[src/rtl/alu_writeback_stage_pkg.sv]
// Shared definitions for the execute/writeback stage: default widths,
// ALU opcode encodings, FSM state encodings and a small opcode helper.
package alu_writeback_stage_pkg;

  localparam int DATA_W = 16;
  localparam int ADDR_W = 4;

  // ALU opcodes
  localparam logic [2:0] OP_ADD = 3'b000;
  localparam logic [2:0] OP_SUB = 3'b001;
  localparam logic [2:0] OP_AND = 3'b010;
  localparam logic [2:0] OP_OR  = 3'b011;
  localparam logic [2:0] OP_XOR = 3'b100;
  localparam logic [2:0] OP_SLL = 3'b101;
  localparam logic [2:0] OP_SRL = 3'b110;
  localparam logic [2:0] OP_MUL = 3'b111;

  // FSM state encodings
  localparam logic [1:0] ST_IDLE = 2'd0;
  localparam logic [1:0] ST_READ = 2'd1;
  localparam logic [1:0] ST_EXEC = 2'd2;
  localparam logic [1:0] ST_WB   = 2'd3;

  // MUL is the only opcode that takes more than one EXEC cycle.
  function automatic logic is_mul(input logic [2:0] op);
    return op == OP_MUL;
  endfunction

endpackage

[src/rtl/alu_writeback_stage_mul.sv]
// Sequential shift-add multiplier: one partial-product step per cycle,
// returns the low DW bits of a*b. o_done/o_product are valid in the cycle
// that performs the final step, so the caller can leave on that same edge.
module alu_writeback_stage_mul #(
  parameter int DW    = 16,
  parameter int STEPS = 16
) (
  input  logic          clk,
  input  logic          reset,
  input  logic          i_start,
  input  logic [DW-1:0] i_a,
  input  logic [DW-1:0] i_b,
  output logic          o_busy,
  output logic          o_done,
  output logic [DW-1:0] o_product
);

  localparam int CW = (STEPS > 1) ? $clog2(STEPS) : 1;

  logic [DW-1:0] r_mcand;
  logic [DW-1:0] r_mplier;
  logic [DW-1:0] r_acc;
  logic [CW-1:0] r_cnt;
  logic          r_busy;

  logic [DW-1:0] w_acc_next;
  logic          w_last;

  // Add the shifted multiplicand whenever the current multiplier bit is set.
  assign w_acc_next = r_acc + (r_mplier[0] ? r_mcand : '0);
  assign w_last     = r_busy && (r_cnt == CW'(STEPS - 1));

  assign o_busy    = r_busy;
  assign o_done    = w_last;
  assign o_product = w_acc_next;

  // Load operands on start, then perform one shift-add step per cycle.
  always_ff @(posedge clk) begin
    // NOTE: sequential state is updated with non-blocking assignments so every
    // register samples the pre-edge values of the others, regardless of order.
    if (!reset) begin
      r_mcand  <= '0;
      r_mplier <= '0;
      r_acc    <= '0;
      r_cnt    <= '0;
      r_busy   <= 1'b0;
    end else if (i_start) begin
      r_mcand  <= i_a;
      r_mplier <= i_b;
      r_acc    <= '0;
      r_cnt    <= '0;
      r_busy   <= 1'b1;
    end else if (r_busy) begin
      r_acc    <= w_acc_next;
      r_mcand  <= r_mcand << 1;
      r_mplier <= r_mplier >> 1;
      r_cnt    <= r_cnt + 1'b1;
      if (w_last) r_busy <= 1'b0;
    end
  end

endmodule

[src/rtl/alu_writeback_stage.sv]
// Execute/writeback stage around a 16x16 register file: accepts one decoded
// instruction, reads both sources, computes the ALU result (MUL takes
// MUL_CYC cycles) and issues a single-cycle write back into the register file.
module alu_writeback_stage
  import alu_writeback_stage_pkg::*;
#(
  parameter int DW      = DATA_W,
  parameter int AW      = ADDR_W,
  parameter int MUL_CYC = DW
) (
  input  logic          clk,
  input  logic          reset,
  input  logic          in_valid,
  output logic          in_ready,
  input  logic [2:0]    op,
  input  logic [AW-1:0] rs,
  input  logic [AW-1:0] rt,
  input  logic [AW-1:0] rd,
  output logic [AW-1:0] rf_rs,
  output logic [AW-1:0] rf_rt,
  input  logic [DW-1:0] rf_rdata_a,
  input  logic [DW-1:0] rf_rdata_b,
  output logic          rf_regWrite,
  output logic [AW-1:0] rf_rd,
  output logic [DW-1:0] rf_writeData,
  output logic          done,
  output logic          zero
);

  localparam int SHW = $clog2(DW);

  logic [1:0]    r_state;
  logic [2:0]    r_op;
  logic [AW-1:0] r_rs;
  logic [AW-1:0] r_rt;
  logic [AW-1:0] r_rd;
  logic [AW-1:0] r_wb_rd;
  logic [DW-1:0] r_a;
  logic [DW-1:0] r_b;
  logic [DW-1:0] r_wdata;
  logic          r_zero;

  logic [DW-1:0] w_alu;
  logic [DW-1:0] w_result;
  logic          w_exec_done;
  logic          w_mul_start;
  logic          w_mul_busy;
  logic          w_mul_done;
  logic [DW-1:0] w_mul_product;

  // The multiplier loads straight from the read ports at the end of READ,
  // so its first step lands in the first EXEC cycle.
  assign w_mul_start = (r_state == ST_READ) && is_mul(r_op);

  alu_writeback_stage_mul #(
    .DW    (DW),
    .STEPS (MUL_CYC)
  ) u_mul (
    .clk       (clk),
    .reset     (reset),
    .i_start   (w_mul_start),
    .i_a       (rf_rdata_a),
    .i_b       (rf_rdata_b),
    .o_busy    (w_mul_busy),
    .o_done    (w_mul_done),
    .o_product (w_mul_product)
  );

  // Single-cycle ALU on the captured operands; shifts use only the low bits of B.
  always_comb begin
    // NOTE: a default before the case keeps every path assigned, so no latch.
    w_alu = '0;
    case (r_op)
      OP_ADD:  w_alu = r_a + r_b;
      OP_SUB:  w_alu = r_a - r_b;
      OP_AND:  w_alu = r_a & r_b;
      OP_OR:   w_alu = r_a | r_b;
      OP_XOR:  w_alu = r_a ^ r_b;
      OP_SLL:  w_alu = r_a << r_b[SHW-1:0];
      OP_SRL:  w_alu = r_a >> r_b[SHW-1:0];
      default: w_alu = '0;
    endcase
  end

  assign w_result    = is_mul(r_op) ? w_mul_product : w_alu;
  assign w_exec_done = is_mul(r_op) ? w_mul_done : 1'b1;

  // Instruction FSM: IDLE -> READ -> EXEC (1 or MUL_CYC cycles) -> WB -> IDLE.
  always_ff @(posedge clk) begin
    // NOTE: every register is reset here, datapath included, because the
    // write-back outputs are defined to read zero straight out of reset.
    if (!reset) begin
      r_state <= ST_IDLE;
      r_op    <= '0;
      r_rs    <= '0;
      r_rt    <= '0;
      r_rd    <= '0;
      r_wb_rd <= '0;
      r_a     <= '0;
      r_b     <= '0;
      r_wdata <= '0;
      r_zero  <= 1'b0;
    end else begin
      case (r_state)
        ST_IDLE: begin
          if (in_valid) begin
            r_op    <= op;
            r_rs    <= rs;
            r_rt    <= rt;
            r_rd    <= rd;
            r_state <= ST_READ;
          end
        end
        ST_READ: begin
          r_a     <= rf_rdata_a;
          r_b     <= rf_rdata_b;
          r_state <= ST_EXEC;
        end
        ST_EXEC: begin
          if (w_exec_done) begin
            r_wdata <= w_result;
            r_wb_rd <= r_rd;
            r_zero  <= (w_result == '0);
            r_state <= ST_WB;
          end
        end
        ST_WB:   r_state <= ST_IDLE;
        default: r_state <= ST_IDLE;
      endcase
    end
  end

  assign in_ready     = (r_state == ST_IDLE) && !w_mul_busy;
  assign rf_rs        = r_rs;
  assign rf_rt        = r_rt;
  assign rf_regWrite  = (r_state == ST_WB);
  assign done         = (r_state == ST_WB);
  assign rf_rd        = r_wb_rd;
  assign rf_writeData = r_wdata;
  assign zero         = r_zero;

endmodule

[config.mk]
export PLATFORM = ihp-sg13g2
export DESIGN_NAME = alu_writeback_stage
export DESIGN_NICKNAME = d
export VERILOG_FILES = /design/src/rtl/alu_writeback_stage_pkg.sv /design/src/rtl/alu_writeback_stage_mul.sv /design/src/rtl/alu_writeback_stage.sv
export SDC_FILE = /design/constraint.sdc
export NUM_CORES = 1
export LEC_CHECK = 0
export ABC_CLOCK_PERIOD_IN_PS = 2350
export BUFFER_PORTS_ARGS = -buffer_cell sg13g2_buf_2
export CORE_MARGIN = 30
export CORE_UTILIZATION = 30
export DETAILED_ROUTE_END_ITERATION = 10
export PLACE_DENSITY = 0.44
export REMOVE_ABC_BUFFERS = 1
export SYNTH_ARGS = -nofsm -noshare
export SYNTH_HDL_FRONTEND = slang
export SYNTH_SLANG_ARGS = --single-unit
[constraint.sdc]
create_clock -name clk -period 2.35 [get_ports clk]
set_clock_uncertainty 0.05 [all_clocks]
set_input_delay 0.235 -clock clk [delete_from_list [all_inputs] [get_ports clk]]
set_output_delay 0.235 -clock clk [all_outputs]
set_load 0.01 [all_outputs]
After elaboration in Yosys (flattened, before gate mapping) --
Cells that the tools add are included. W data, S select, Z words.
Storage, ports and cells: ROM bits 0, latch bits 0, input bits 50, bits in registers 123, output and inout port bits 32, bits in writable memories 0, word-level logic and storage cells 64, memories kept 0
Cells by class: mux-type cells 14, equal/unequal tests 13, add/sub/neg operators 4, magnitude comparators 0, reductions and logical operators 12, bitwise logic cells 4, multipliers 0, divide/modulo/power cells 0, shifts and indexed selects 2
Operators by type and width (number):
- $pmux W16 S7 | 1
- $mux W16 | 6
- $add A16 B16 Y16 | 2
- $and A16 B16 Y16 | 1
- $logic_not A16 Y1 | 1
- $or A16 B16 Y16 | 1
- $shl A16 B4 Y16 | 1
- $shr A16 B4 Y16 | 1
- $sub A16 B16 Y16 | 1
- $xor A16 B16 Y16 | 1
- $eq A3 B3 Y1 const B | 4
- $pmux W2 S4 | 1
- $eq A3 B2 Y1 const B | 2
- $reduce_and A2 Y1 | 3
- $add A4 B1 Y4 const B | 1
- $eq A2 B2 Y1 const B | 2
- $eq A4 B4 Y1 const B | 1
- $mux W1 | 4
- $mux W2 | 2
- $ne A2 B2 Y1 const B | 2
- $eq A3 B1 Y1 const B | 1
- $logic_and A1 B1 Y1 | 3
- $logic_not A3 Y1 | 1
- $eq A2 B1 Y1 const B | 1
- other kinds (5) | 5

Logic depth before layout (Yosys ltp) --
Gate-level depths: netlist of the first run.
depth in word-level cells 5, gate-level depth with buffers 17, mapped depth without buffers 13

Modules after synthesis --
A second synthesis of the first run with hierarchy kept.
Unflattened totals: cells, all modules 1452, area total of the unflattened synthesis 19425.5 µm²
By module, submodules not included:
- alu_writeback_stage | instances 1, cells each 956, area an instance 12605.4 µm², sequential area each 3429.2 µm²
- alu_writeback_stage_mul | instances 1, cells each 496, area an instance 6820.1 µm², sequential area each 2596.4 µm²

Worst setup path before layout of the first run --
No wires, ideal clock.
path kind register to register, start reg r_b[0], end reg r_zero, in the netlist zero, path buffers 4, period minus slack after synthesis 2.359 ns, cell stages (with the launch flop) 18, required time 2.183 ns, data arrival time 2.191 ns, setup time 0.117 ns, setup slack -0.009 ns, cell sequence dfrbpq_1 -> buf_8 -> nor4_2 -> buf_8 -> nand4_1 -> buf_4 -> o21ai_1 -> o21ai_1 -> a221oi_1 -> nand3_1 -> nand2b_2 -> nand3b_1 -> buf_8 -> mux2_1 -> a221oi_1 -> a21oi_1 -> nor4_2 -> a21o_1
Between the ends: longest elaborated chain between the ends 4, elaborated cells between the ends (all ways) 10, classes of those cells add/sub: 2; shift: 2; mux: 2; bitwise: 3; reduce/logical: 1
Ends and longest elaborated chain:
- from (decl) | RTL line alu_writeback_stage.sv:39 | logic [DW-1:0] r_b;
- from (signal assigned) | RTL line alu_writeback_stage.sv:116 | r_b <= rf_rdata_b;
- $sub A16 B16 Y16, or another cell as far along | RTL line alu_writeback_stage.sv:75 | OP_SUB: w_alu = r_a - r_b;
- $pmux W16 S7 (*) | RTL line alu_writeback_stage.sv:73 | case (r_op)
- $mux W16 (*) | RTL line alu_writeback_stage.sv:85 | assign w_result = is_mul(r_op) ? w_mul_product : w_alu;
- $logic_not A16 Y1 (*) | RTL line alu_writeback_stage.sv:123 | r_zero <= (w_result == '0);
- to (signal assigned) | RTL line alu_writeback_stage.sv:123
- to (decl) | RTL line alu_writeback_stage.sv:41 | logic r_zero;
Mark *: on every way between the ends. The rest lies on a longest branch, timed or not. A chain may end at the register's enable or synchronous reset.

Worst setup path after layout of the first run --
start reg r_op[1], end reg r_zero, in the netlist zero
Between the ends: longest elaborated chain between the ends 4, elaborated cells between the ends (all ways) 13, classes of those cells eq/ne: 7; mux: 3; reduce/logical: 3
Ends and longest elaborated chain:
- from (decl) | RTL line alu_writeback_stage.sv:33 | logic [2:0] r_op;
- from (signal assigned) | RTL line alu_writeback_stage.sv:107 | r_op <= op;
- $eq A3 B3 Y1, or another cell as far along | RTL line alu_writeback_stage.sv:73
- $pmux W16 S7 | RTL line alu_writeback_stage.sv:73
- $mux W16 | RTL line alu_writeback_stage.sv:85
- $logic_not A16 Y1 | RTL line alu_writeback_stage.sv:123
Parallel ways exist; a longest one is shown, timed or not.

==> results of run 1 <==
## layout by cell type (no fill, tap or decap), drive strengths merged
master	Yosys	routed
a221oi	57	57
buf	157	590
nand3	34	34
a21oi	108	108
xnor2	54	54
or3	4	4
dfrbpq	123	123
and3	10	10
and4	2	2
or4	2	2
nor2b	39	39
a22oi	35	35
nand4	20	20
inv	46	51
nor3	86	86
dlygate4sd3	0	29
nand2	175	175
mux4	26	26
or2	10	10
o21ai	117	117
mux2	40	40
nor2	128	128
nand2b	22	22
nand3b	8	8
tiehi	1	123
a21o	10	10
xor2	31	31
nor4	9	9
and2	47	47
## cell usage after synthesis, drive strengths merged (35+ instances only)
master / number
nor2: 128
and2: 47
inv: 46
a21oi: 108
a22oi: 35
xnor2: 54
nor2b: 39
nand2: 175
o21ai: 117
dfrbpq: 123
nor3: 86
buf: 157
a221oi: 57
mux2: 40
## report_power, final
group	switching (uW)	total [uW]	internal (uW)
logic	1050	1940	893
registers	48.0	3000	2950
clock network	861	2890	2020
total	1960	7830	5870
## worst max-delay path by stage
stage,endpoint,slack [ps]
floorplan,zero$_SDFFE_PN0P_,-1020
global placement,zero$_SDFFE_PN0P_,-330
detailed placement,zero$_SDFFE_PN0P_,-350
CTS,zero$_SDFFE_PN0P_,-200
global route,zero$_SDFFE_PN0P_,-440
finish,zero$_SDFFE_PN0P_,-270
## critical path, delay by kind of cell (launching register included)
family,cells,cell delay [ps]
AND/OR/NAND/NOR,4,520
flip-flops,1,200
buffers and inverters,16,1270
AO/OA/AOI/OAI,3,470
## logic make-up (layout without fill, tap and decap cells)
group           Yosys count  in the layout
flops                   123            123
simple gates            596            596
compound gates          327            327
xor+xnor                 85             85
buf+inv                 203            670
other cells               1            123
mux                      66             66
## flip-flops by register name, indices dropped and copies added, names as in the netlist, 2 cells and up
signal / cells
r_a: 16
r_b: 16
r_op: 3
r_rd: 4
r_state: 2
rf_rd: 4
rf_rs: 4
rf_rt: 4
rf_writeData: 16
u_mul.r_acc: 16
u_mul.r_cnt: 4
u_mul.r_mcand: 16
u_mul.r_mplier: 16
## final cells by class
cell class / count / area (um2)
Clock inverter: 5 / 27.2
Timing Repair Buffer: 570 / 4930
Sequential cell: 123 / 6040
Tie cell: 123 / 893
Fill cell: 4132 / 37700
Clock buffer: 49 / 1500
Inverter: 46 / 250
Multi-Input combinational cell: 1074 / 11500
## through the flow
stage / total power [uW] / TNS, ps / setup WS [ps] / util (%) / instances
after floorplan: 3980 / -26730 / -1020 / - / 1366
after global placement: 4810 / -628 / -333 / 36.1 / 1869
after detailed placement: 4800 / -640 / -353 / 36.1 / 1869
after CTS: 7820 / -423 / -198 / 39.6 / 1970
after global routing: 8170 / -1570 / -436 / 40.0 / 1990
final: 7830 / -705 / -269 / 40.0 / 1990
## repair_timing
item                                    in CTS  in global routing
cloned                                       0                  0
pin swaps                                   33                 36
gates resized for setup                     23                 28
hold buffers                                29                  0
endpoints found under the hold margin       32                  0
endpoints found under the setup margin       5                 22
setup buffers                               19                 25
## routing by layer
layer	vias to the layer above	wire (um)	part of all wire [%]	global-route usage, %
Metal5	-	73	0.13	0
Metal4	9	1690	3.0	0.0478
Metal3	264	27400	48	13.4
Metal2	5410	27800	49	17.0
Metal1	6061	-	-	-
==> summary.md, run 1 <==
The flow ran to the end, but the final reports show violations. The final reports fail on max-fanout violations, negative setup slack. Yosys attributes the largest share of cell area to sg13g2_dfrbpq_1 31%, sg13g2_nand2_1 6.6%, sg13g2_o21ai_1 5.5%. Once placement finished, the instance area stood at 22700 um2. Largest incremental delay on the critical path: 280 ps. Derived from the worst setup path, the maximum achievable clock frequency is 382 MHz.

The worst hold path terminates at r_a[8]$_SDFFE_PN0P_. In this run the critical register-to-register path is captured at zero$_SDFFE_PN0P_. The synthesized netlist devotes 17.7% of its cell area to compound gates. Number of pins with negative max-slew slack in the final report: 0. The count of final setup violators was 4; the count of cells along the worst hold path was 3.

The finished cells cover 25200 um2. The routed via count divided by cell count works out to 5.90. Walking the worst path, the cells encountered are or2_1, buf_2, buf_1, buf_1, buf_1, buf_1, buf_1, buf_1, buf_1, buf_1, buf_1, buf_1, buf_1, buf_1, buf_1, buf_2, a21oi_1, a221oi_1, buf_2, and3_2, nand4_1, nor4_2, a21o_1.

The initial antenna violation count was 0. The tools report the cell at the root of the clock tree as sg13g2_buf_8. For the warning count from the yosys run, the log shows 1.

The number of cells on the worst reg-to-reg path is 23. The post-layout minimum cycle time came out at 2620 ps. The worst hold path begins at rf_rdata_a[8]. The row count is 66.

Post-synthesis share of cell area spent on and, or, nand and nor gates: 26.6%. The logs give 0 for the number of max-cap violations and 4 for the iteration count of the initial detailed-routing pass. At the end of the flow, the number of nets in the layout was 2037. The count of buffers added on input and output ports is 81. At the end of routability-driven placement, the weighted congestion stood at 0.524.

Buffers inserted during clock tree synthesis total 49. The max-fanout violation count is 1. The clock insertion delay at the later pin of the skew report was 380 ps. For this run, design rule violations remaining after detail routing come to 0.

sg13g2_dfrbpq_1 takes more of the synthesized area than any other cell. The tools report the overall overflow remaining after global route as 0. The relative max-transition margin was 78.0%. In this run the static leakage power is 2.46 uW. The number of sinks on the clock net is 123, and the peak ir drop on the vdd network is 0.00414 V. The run gives 0 as the number of well taps. For the final worst setup slack, the log shows -269 ps. Across all register-to-register paths, the minimum setup slack is -270 ps. The number of diodes added for antenna fixing is 0. The HPWL after detailed placement is 46300 um. The detail route stage leaves a number of antenna-violating nets equal to 0. At the pin with the least slew margin, the transition time is 553 ps. The core box area was 62900 um2; the post-synthesis average cell area was 13.7 um2. In the final layout, the share of cells above drive strength 1 is 12.5%. The critical path in this run is classified as flip-flop to flip-flop.

Synthesis produced 1401 cells. The origin of the critical flop-to-flop path is r_op[1]$_SDFFE_PN0P_. The detailed router placed 11744 vias in this run.

The sequential share of the synthesized area came out at 31.5%. The floorplan step defined a die boundary enclosing 97800 um2. The class of the most critical hold timing path was input pin to flip-flop. Entering global routing, the biggest net connects 17 pins. The post-synthesis register bit count is 123. Setup repair after global routing could not meet its margin everywhere.

STA classifies the critical path endpoint as a flip-flop. In this run the number of H-tree levels came out at 5. From synthesis to final layout, the design area changed by 31.3%. Area share of the largest cell type after synthesis: 31.5%. The area of the mapped netlist was 19200 um2. The first global-routing pass estimated 84500 um of wire.

Summing the areas of all xor and xnor instances in the mapped netlist gives 6.44% of the synthesized area. TritonCTS built the clock tree. The clock passes through at most 3 buffers. By area, the combinational part of the netlist is dominated by simple AND/OR/NAND/NOR gates. For this run, the total global-route usage over all layers was measured as 7.54%. The total detailed-routing wirelength came out at 57000 um. The worst setup path is launched from a flip-flop. The critical path data arrival time was 2830 ps; the power per standard cell area was 311 nW/um2. The run gives 38 as the number of unique standard cell types used by synthesis. The width of the die works out to 313 um.

Once the floorplan was initialized, standard cells occupied 30.5% of the core. Via count of the first global-routing pass: 11851. The cell repeated most along the worst path is sg13g2_buf_1.

The height of the chip is 313 um. Main flop type after synthesis: sg13g2_dfrbpq_1. Across all hold checks on the routed design, the worst slack comes to 44.8 ps. The average wire per standard cell works out to 28.6 um. The tools report the timing startpoint of the critical path as r_op[1]$_SDFFE_PN0P_.

After synthesis, the share of cell area in mux cells is 8.97%. Along the worst path, the maximum fanout reaches 5. The ratio of final minimum period to clock period works out to 111%. The critical path data required time is 2560 ps, and the count of endpoints failing hold in the final timing report is 0. Number of ports placed on the die boundary: 82. Critical-path cell with the highest stage delay: sg13g2_a221oi_1.

In this run, the number of DRC markers left after iteration 0 of detailed routing was 571. After clock tree synthesis, the clock-pin slew on the worst setup and hold paths is 30 ps.
Note: power is estimated with default switching activity, not from simulation.
==> run 2, diff against run 1 <==
- ABC_CLOCK_PERIOD_IN_PS: 2350 -> 3100
- PLACE_DENSITY: 0.44 -> 0.42
- clock period: 2.35 -> 3.1 ns (I/O delays scaled with it)
==> run 2 against run 1 <==
The flow finishes with violations (max-fanout violations). Hold slack better by 27 ps. Clock power is 23% lower. Setup slack better by 420 ps. Count of clock-buffer cells in the layout stayed put. Final area is 12% lower.
==> summary.md, run 2 (synthesis results as in run 1) <==
The cell at the root of the clock tree is sg13g2_buf_8. In this run the tightest slew margin relative to its limit is 76.8%. Clock-pin slew was measured on the worst setup and hold paths at 30 ps. The routed design could run at a clock period as short as 2950 ps. OpenSTA, run right after detailed placement, puts the worst setup slack at 226 ps.

No sink is reached through more buffers than the 3 on the longest clock path. The most common library cell in the layout ignoring fill and taps is sg13g2_nand2_1. The half-perimeter wire length after detailed placement is 44300 um, and the overall overflow remaining after global route is 0. The critical-path cell with the highest stage delay was sg13g2_mux4_1. The run gives 123 as the number of sinks on the clock net. In the routed layout, each cell is associated on average with a via count of 6.36. Cell area after layout: 22100 um2. Power comes to 5630 uW. In the layout the commonest cells are 175 x sg13g2_nand2_1, 159 x sg13g2_buf_1, 127 x sg13g2_nor2_1, 123 x sg13g2_dfrbpq_1, 123 x sg13g2_tiehi.

The first global-routing pass estimated 80400 um of wire. The initial utilization of the core area, before any placement, comes to 30.5%. In this design, the stage delay of the slowest critical-path cell is 330 ps.

The width of the die was 313 um; the number of buffer and inverter stages on the critical path was 3. The placer's final routability congestion estimate was 0.518. For the total routed wire length on the Metal2 layer, the log shows 26300 um. Summed over all nets, wire length on Metal4 after detailed routing comes to 1730 um. TritonCTS built the clock tree. Hold timing on the final database bottoms out at a slack of 71.9 ps. Setup slack on the critical path of the routed design comes to 150 ps. The run gives 1717 as the post-layout net count.

Broken down by cell family, the worst path's largest delay share belongs to simple AND/OR/NAND/NOR gates. Launch instance of the worst min-delay path: rf_rdata_b[13]. The power per standard cell area came out at 254 nW/um2. The critical path is of the flip-flop to flip-flop type.

The run gives 1 as the max-fanout violation count. The checks that failed: max-fanout violations. Filler cell count: 4228.

The die is 313 um tall. The number of clock buffers added by TritonCTS is 49. The hold buffer count at cts was 0; the fmax was 339 MHz.

For the worst setup path, the data required time is 3300 ps. For this run, the detailed router's first-pass iteration total came to 4. Signal routing reaches up to Metal5. The run finished, with violations left. In the final layout, the share of cells above drive strength 1 is 9.40%. For the worst setup path, the data arrival time is 3150 ps.

The transition time at the pin with the least slew margin works out to 582 ps. The area growth from synthesis to layout is 15.5%. The tools report the via count of the first global-routing pass as 11002. Setup repair after global routing left no endpoint under its margin. Cell depth of the worst flop-to-flop path: 13. For the count of endpoints failing hold in the final timing report, the log shows 0. In this run the critical register-to-register path is launched from r_b[0]$_SDFFE_PN0P_.

The worst register-to-register path ends at zero$_SDFFE_PN0P_. The endpoint type of the worst setup path is a flip-flop. Along the worst path, the maximum fanout reaches 8. The total of buffers placed on input and output ports came out at 81. The die covers 97800 um2. The routed wire length on Metal3 was 26400 um.

The H-tree generated during clock tree synthesis spans 5 levels. The run gives 20600 um2 as the placed standard-cell area. Across the placement rows, the number of tap cells is 0.

The signal on the critical path passes through buf_2, buf_1, buf_1, mux4_1, a22oi_1, nor2_1, a21o_1, a221oi_1, nand4_1, nor4_2, nand4_1, nor4_2, a21o_1. Counting instances, the worst hold path has a depth of 3. The logs give 54500 um for the total detailed-routing wirelength and 0 for the count of final setup violators.

The destination of the worst hold path was r_b[13]$_SDFFE_PN0P_. The initial detailed-routing violation count came out at 541. The tools report the number of ports placed on the die boundary as 82. The path class of the tightest hold or removal check is input pin to flip-flop. In this run the core area contains 66 standard-cell rows. For the worst-skew pair, the clock arrives at the later sink with an insertion delay of 370 ps. The tool flagged a number of max-cap violations equal to 0. For the number of pins with negative max-slew slack in the final report, the log shows 0. The logs give 0 for the initial antenna violation count and 0.00450 V for the peak ir drop on the vdd network. The largest net degree at the start of global routing is 17.

Once detail routing completed, the nets flagged for antenna violations numbered 0. Global routing used 7.20% of the available tracks across all layers. The launching element type of the critical path was a flip-flop. After detailed routing, the number of remaining DRC violations is 0.

The number of diodes added for antenna fixing was 0; the core box area was 62900 um2. In the finished design, the share of the clock period the worst path needs comes to 95.1%. The worst-case register-to-register setup slack is 150 ps, and the static power due to leakage is 2.62 uW.

Dividing the detail-routed wire length by the instance count gives 32.6 um. The vias after detailed routing came out at 10622.
==> run 2: worst register-to-register path, stage delays in order, from the launching register on <==
cell	delay (ps)
sg13g2_dfrbpq_1	220
sg13g2_buf_2	180
sg13g2_buf_1	250
sg13g2_buf_1	300
sg13g2_mux4_1	330
sg13g2_a22oi_1	100
sg13g2_nor2_1	80
sg13g2_a21o_1	120
sg13g2_a221oi_1	310
sg13g2_nand4_1	270
sg13g2_nor4_2	170
sg13g2_nand4_1	170
sg13g2_nor4_2	150
sg13g2_a21o_1	130
==> run 2: metrics by stage <==
| stage | setup TNS (ps) | std cells | utilization [%] |
|---|---|---|---|
| 2_1_floorplan | -618 | 1366 | - |
| 3_3_place_gp | 0 | 1614 | 32.7 |
| 3_5_place_dp | 0 | 1614 | 32.7 |
| 4_1_cts | 0 | 1668 | 35.2 |
| 5_1_grt | 0 | 1670 | 35.2 |
| 6_report | 0 | 1670 | 35.2 |
==> run 2: what timing repair did <==
action | CTS | global route
setup buffers | 0 | 2
endpoints found under the setup margin | 0 | 1
resized for setup | 0 | 0
==> run 2: routing by layer <==
layer	track usage [%]	vias to the layer above
Metal5	0.0279	-
Metal2	16.3	4962
Metal3	12.7	253
Metal1	-	5403
Metal4	0.161	4
==> run 2: cell type report <==
cell class                 count  area (um2)  share of cell area, %
tie                          123         893                   4.03
multi-input combinational   1074       11400                   51.7
clock buffer                  49        1500                   6.80
clock inverter                 5        27.2                  0.123
sequential                   123        6030                   27.2
inverter                      46         250                   1.13
timing repair buffer         250        1980                   8.97
==> run 2: how the worst max path moves through the flow <==
| stage | startpoint | endpoint | slack [ps] | cells after the start |
|---|---|---|---|---|
| floorplan | r_op[0]$_SDFFE_PN0P_ | zero$_SDFFE_PN0P_ | -270 | 13 |
| global placement | r_b[0]$_SDFFE_PN0P_ | zero$_SDFFE_PN0P_ | 210 | 15 |
| detailed placement | u_mul.r_mcand[0]$_SDFFE_PN0P_ | zero$_SDFFE_PN0P_ | 230 | 13 |
| CTS | u_mul.r_mcand[0]$_SDFFE_PN0P_ | zero$_SDFFE_PN0P_ | 190 | 13 |
| global route | r_b[1]$_SDFFE_PN0P_ | zero$_SDFFE_PN0P_ | 10 | 16 |
| finish | r_b[0]$_SDFFE_PN0P_ | zero$_SDFFE_PN0P_ | 150 | 13 |
==> run 2: report_power, final <==
part | total [uW] | internal, uW | switching [uW]
registers | 2280 | 2240 | 47.6
logic | 1130 | 445 | 681
clock network | 2220 | 1530 | 680
total | 5630 | 4210 | 1410
==> run 3, diff against run 2 <==
- ABC_CLOCK_PERIOD_IN_PS: 3100 -> 2900
- clock period: 3.1 -> 2.9 ns (I/O delays scaled with it)
==> run 3 against run 2 <==
First-iteration DRC count grew 22%. Critical endpoint unchanged. Critical path depth grew 1. Critical path type unchanged. The run still ends with max-fanout violations unresolved. Sequential cell count is the same. Sequential share of layout area shrank 0.38 points. Total power grew 8.4%. Setup slack gained 28 ps. Maximum frequency grew 8.4%. Global-route usage is essentially flat. Final area grew 1.5%.
==> summary.md, run 3 (synthesis results as in run 1) <==
The logs give 2050 um for the detailed-routed wire length on Metal4 and 380 ps for the clock insertion delay at the later pin of the skew report. The placer's final routability congestion estimate was 0.526; the post-layout net count was 1753. The transition time at the pin with the least slew margin was 451 ps. Setup violations remaining at the end of the flow were counted as 0. The half-perimeter wire length after detailed placement is 44100 um. The logs give 1 for the max-fanout violation count and 2930 ps for the critical path data arrival time.

The filler cell count is 4250, and the average wire per standard cell is 32.1 um. The number of hold buffers added after CTS was 0. The run finished, with violations left. The critical path is of the flip-flop to flip-flop type. From synthesis to final layout, the design area changed by 17.2%. The tightest min-delay check is of the input pin to flip-flop type. Number of pins with negative max-slew slack in the final report: 0. The cell sitting at the root of the clock tree is a sg13g2_buf_8. The tools report the cell area after layout as 22500 um2. The run gives 367 MHz as the fmax. Global routing consumed, over all layers together, 7.25% of the routing resources.

Counting I/O delays and the setup requirement, the final critical path takes 2720 ps. The power consumption is 6100 uW, and the critical path data required time is 3110 ps. Once the floorplan was initialized, standard cells occupied 30.5% of the core. The tools report the number of buffers between clock root and the deepest sink as 3. The final layout contains routed wiring with a total length of 54800 um. IR analysis of the VDD net gives a maximum drop of 0.00393 V. The tools report the relative max-transition margin as 82.0%. The total routed wire length on the Metal2 layer was 25900 um; the H-tree depth reported by CTS was 5. The run gives 0 as the initial antenna violation count. Across all layers, the routed design uses 10758 vias. The routed via count divided by cell count came out at 6.31. The run gives 97800 um2 as the die outline area. The via count of the first global-routing pass is 11128, and the core box area is 62900 um2.

The ratio of final minimum period to clock period came out at 93.8%. The initialized floorplan defines 66 standard-cell rows. For this floorplan the total number of well-tap instances is 0. The number of ports placed on the die boundary was 82; the remaining antenna violation count after routing was 0.

The power per standard cell area works out to 272 nW/um2. The clock-pin slew on the worst setup and hold paths was 40 ps. 0 antenna diodes ended up in the layout.

The final reports fail on max-fanout violations. The overall overflow remaining after global route is 0. The global-route wire length before repair was 81300 um. Combinational logic burns 20.8% of the power. The library cell used most frequently in the layout, excluding fill and tap cells, is sg13g2_buf_1.

For the initial detailed-routing violation count, the log shows 661. TritonCTS built the clock tree. For the routed wire length on Metal3, the log shows 26900 um.

The run gives 0 as the count of endpoints failing hold in the final timing report. The endpoint type of the worst setup path is a flip-flop. In this run the tool buffered the top-level ports with 81 buffer cells.

The internal power of the cells totals 4560 uW. Leaving out fill and tap cells, the most frequent cells in the layout are 175 x sg13g2_buf_1, 174 x sg13g2_nand2_1, 126 x sg13g2_nor2_1, 123 x sg13g2_tiehi, 121 x sg13g2_dfrbpq_1. Share of layout cells above drive strength 1: 10.6%.

The tool flagged a number of max-cap violations equal to 0. Launching element type of the critical path: a flip-flop. The run gives 0 as the number of remaining DRC errors.

Entering global routing, the biggest net connects 17 pins. The fraction of power spent switching nets came out at 25.3%. Sequential cells burn 40.1% of the power. The floorplan step set the die width to 313 um.

For the share of total power in the clock network, the log shows 39.1%. The maximum fanout along the worst path was 8; the switching power was 1540 uW. Setup repair after global routing left no endpoint under its margin. The static power due to leakage came out at 2.60 uW.

Total CTS buffers: 49. From bottom edge to top edge, the die measures 313 um. The placed instances occupy a cell area of 20800 um2. For this run, the detailed router's first-pass iteration total came to 5. The number of sinks on the clock net was 123.
## run 3: changes by cell type in the layout (fill, tap and decap cells not counted)
cell | before | now
sg13g2_nand2_1 | 175 | 174
sg13g2_buf_4 | 1 | 2
sg13g2_buf_2 | 90 | 108
sg13g2_nand2_2 | 0 | 1
sg13g2_nor2_2 | 1 | 2
sg13g2_buf_1 | 159 | 175
sg13g2_dfrbpq_1 | 123 | 121
sg13g2_dfrbpq_2 | 0 | 2
sg13g2_buf_8 | 33 | 34
sg13g2_nor2_1 | 127 | 126
## run 3: routing by layer
metal / vias up / part of all wire [%] / global-route usage (%)
Metal5: - / 0 / 0
Metal2: 5032 / 47 / 16.2
Metal3: 248 / 49 / 12.9
Metal4: 0 / 3.7 / 0.213
Metal1: 5478 / - / -
## run 3: power groups by stage
stage               registers [uW]  clock network (uW)  logic (uW)
floorplan                     2490                   0         739
global route                  2450                2520        1400
finish                        2440                2380        1270
CTS                           2440                2430        1230
global placement              2460                   0        1220
detailed placement            2460                   0        1220
## run 3: final cells by class
type | instances | area, um2 | share of cell area, %
Clock buffer | 49 | 1500 | 6.70
Inverter | 46 | 250 | 1.11
Sequential cell | 123 | 6030 | 26.8
Clock inverter | 5 | 27.2 | 0.121
Timing Repair Buffer | 286 | 2300 | 10.3
Multi-Input combinational cell | 1074 | 11500 | 51.0
Tie cell | 123 | 893 | 3.97
## run 3: timing repair
item,in CTS,in global routing
setup endpoints to repair,0,2
setup buffers,0,10
endpoints found under the hold margin,0,0
gates resized for setup,0,12
## run 3: worst paths after layout
path,cells after the start,slack [ps],start,end
hold reg to reg,2,240,rf_rd[2]$_SDFFE_PN0P_,rf_rd[2]$_SDFFE_PN0P_
setup reg to reg,14,180,r_b[0]$_SDFFE_PN0P_,zero$_SDFFE_PN0P_
setup / recovery,14,180,r_b[0]$_SDFFE_PN0P_,zero$_SDFFE_PN0P_
hold / removal,3,40,rf_rdata_b[13],r_b[13]$_SDFFE_PN0P_
## run 3: stage by stage
stage	hold slack [ps]	setup slack [ps]	TNS, ps	util (%)	std cells
2_1_floorplan	223	-475	-4590	-	1366
3_3_place_gp	228	150	0	33.1	1642
3_5_place_dp	234	138	0	33.1	1642
4_1_cts	11.0	101	0	35.5	1696
5_1_grt	10.3	6.60	0	35.7	1706
6_report	38.9	179	0	35.7	1706
## run 3: worst max-delay path, stage by stage (launching register included)
cell and delay (ps):
sg13g2_dfrbpq_1 250, sg13g2_buf_2 190, sg13g2_buf_1 300, sg13g2_mux4_1 300, sg13g2_mux4_1 210, sg13g2_nand2_1 50
sg13g2_nand2_1 50, sg13g2_a21oi_1 90, sg13g2_o21ai_1 100, sg13g2_nor4_1 250, sg13g2_nand4_1 180, sg13g2_nor4_2 160
sg13g2_nand4_1 160, sg13g2_nor4_2 140, sg13g2_a21o_1 130
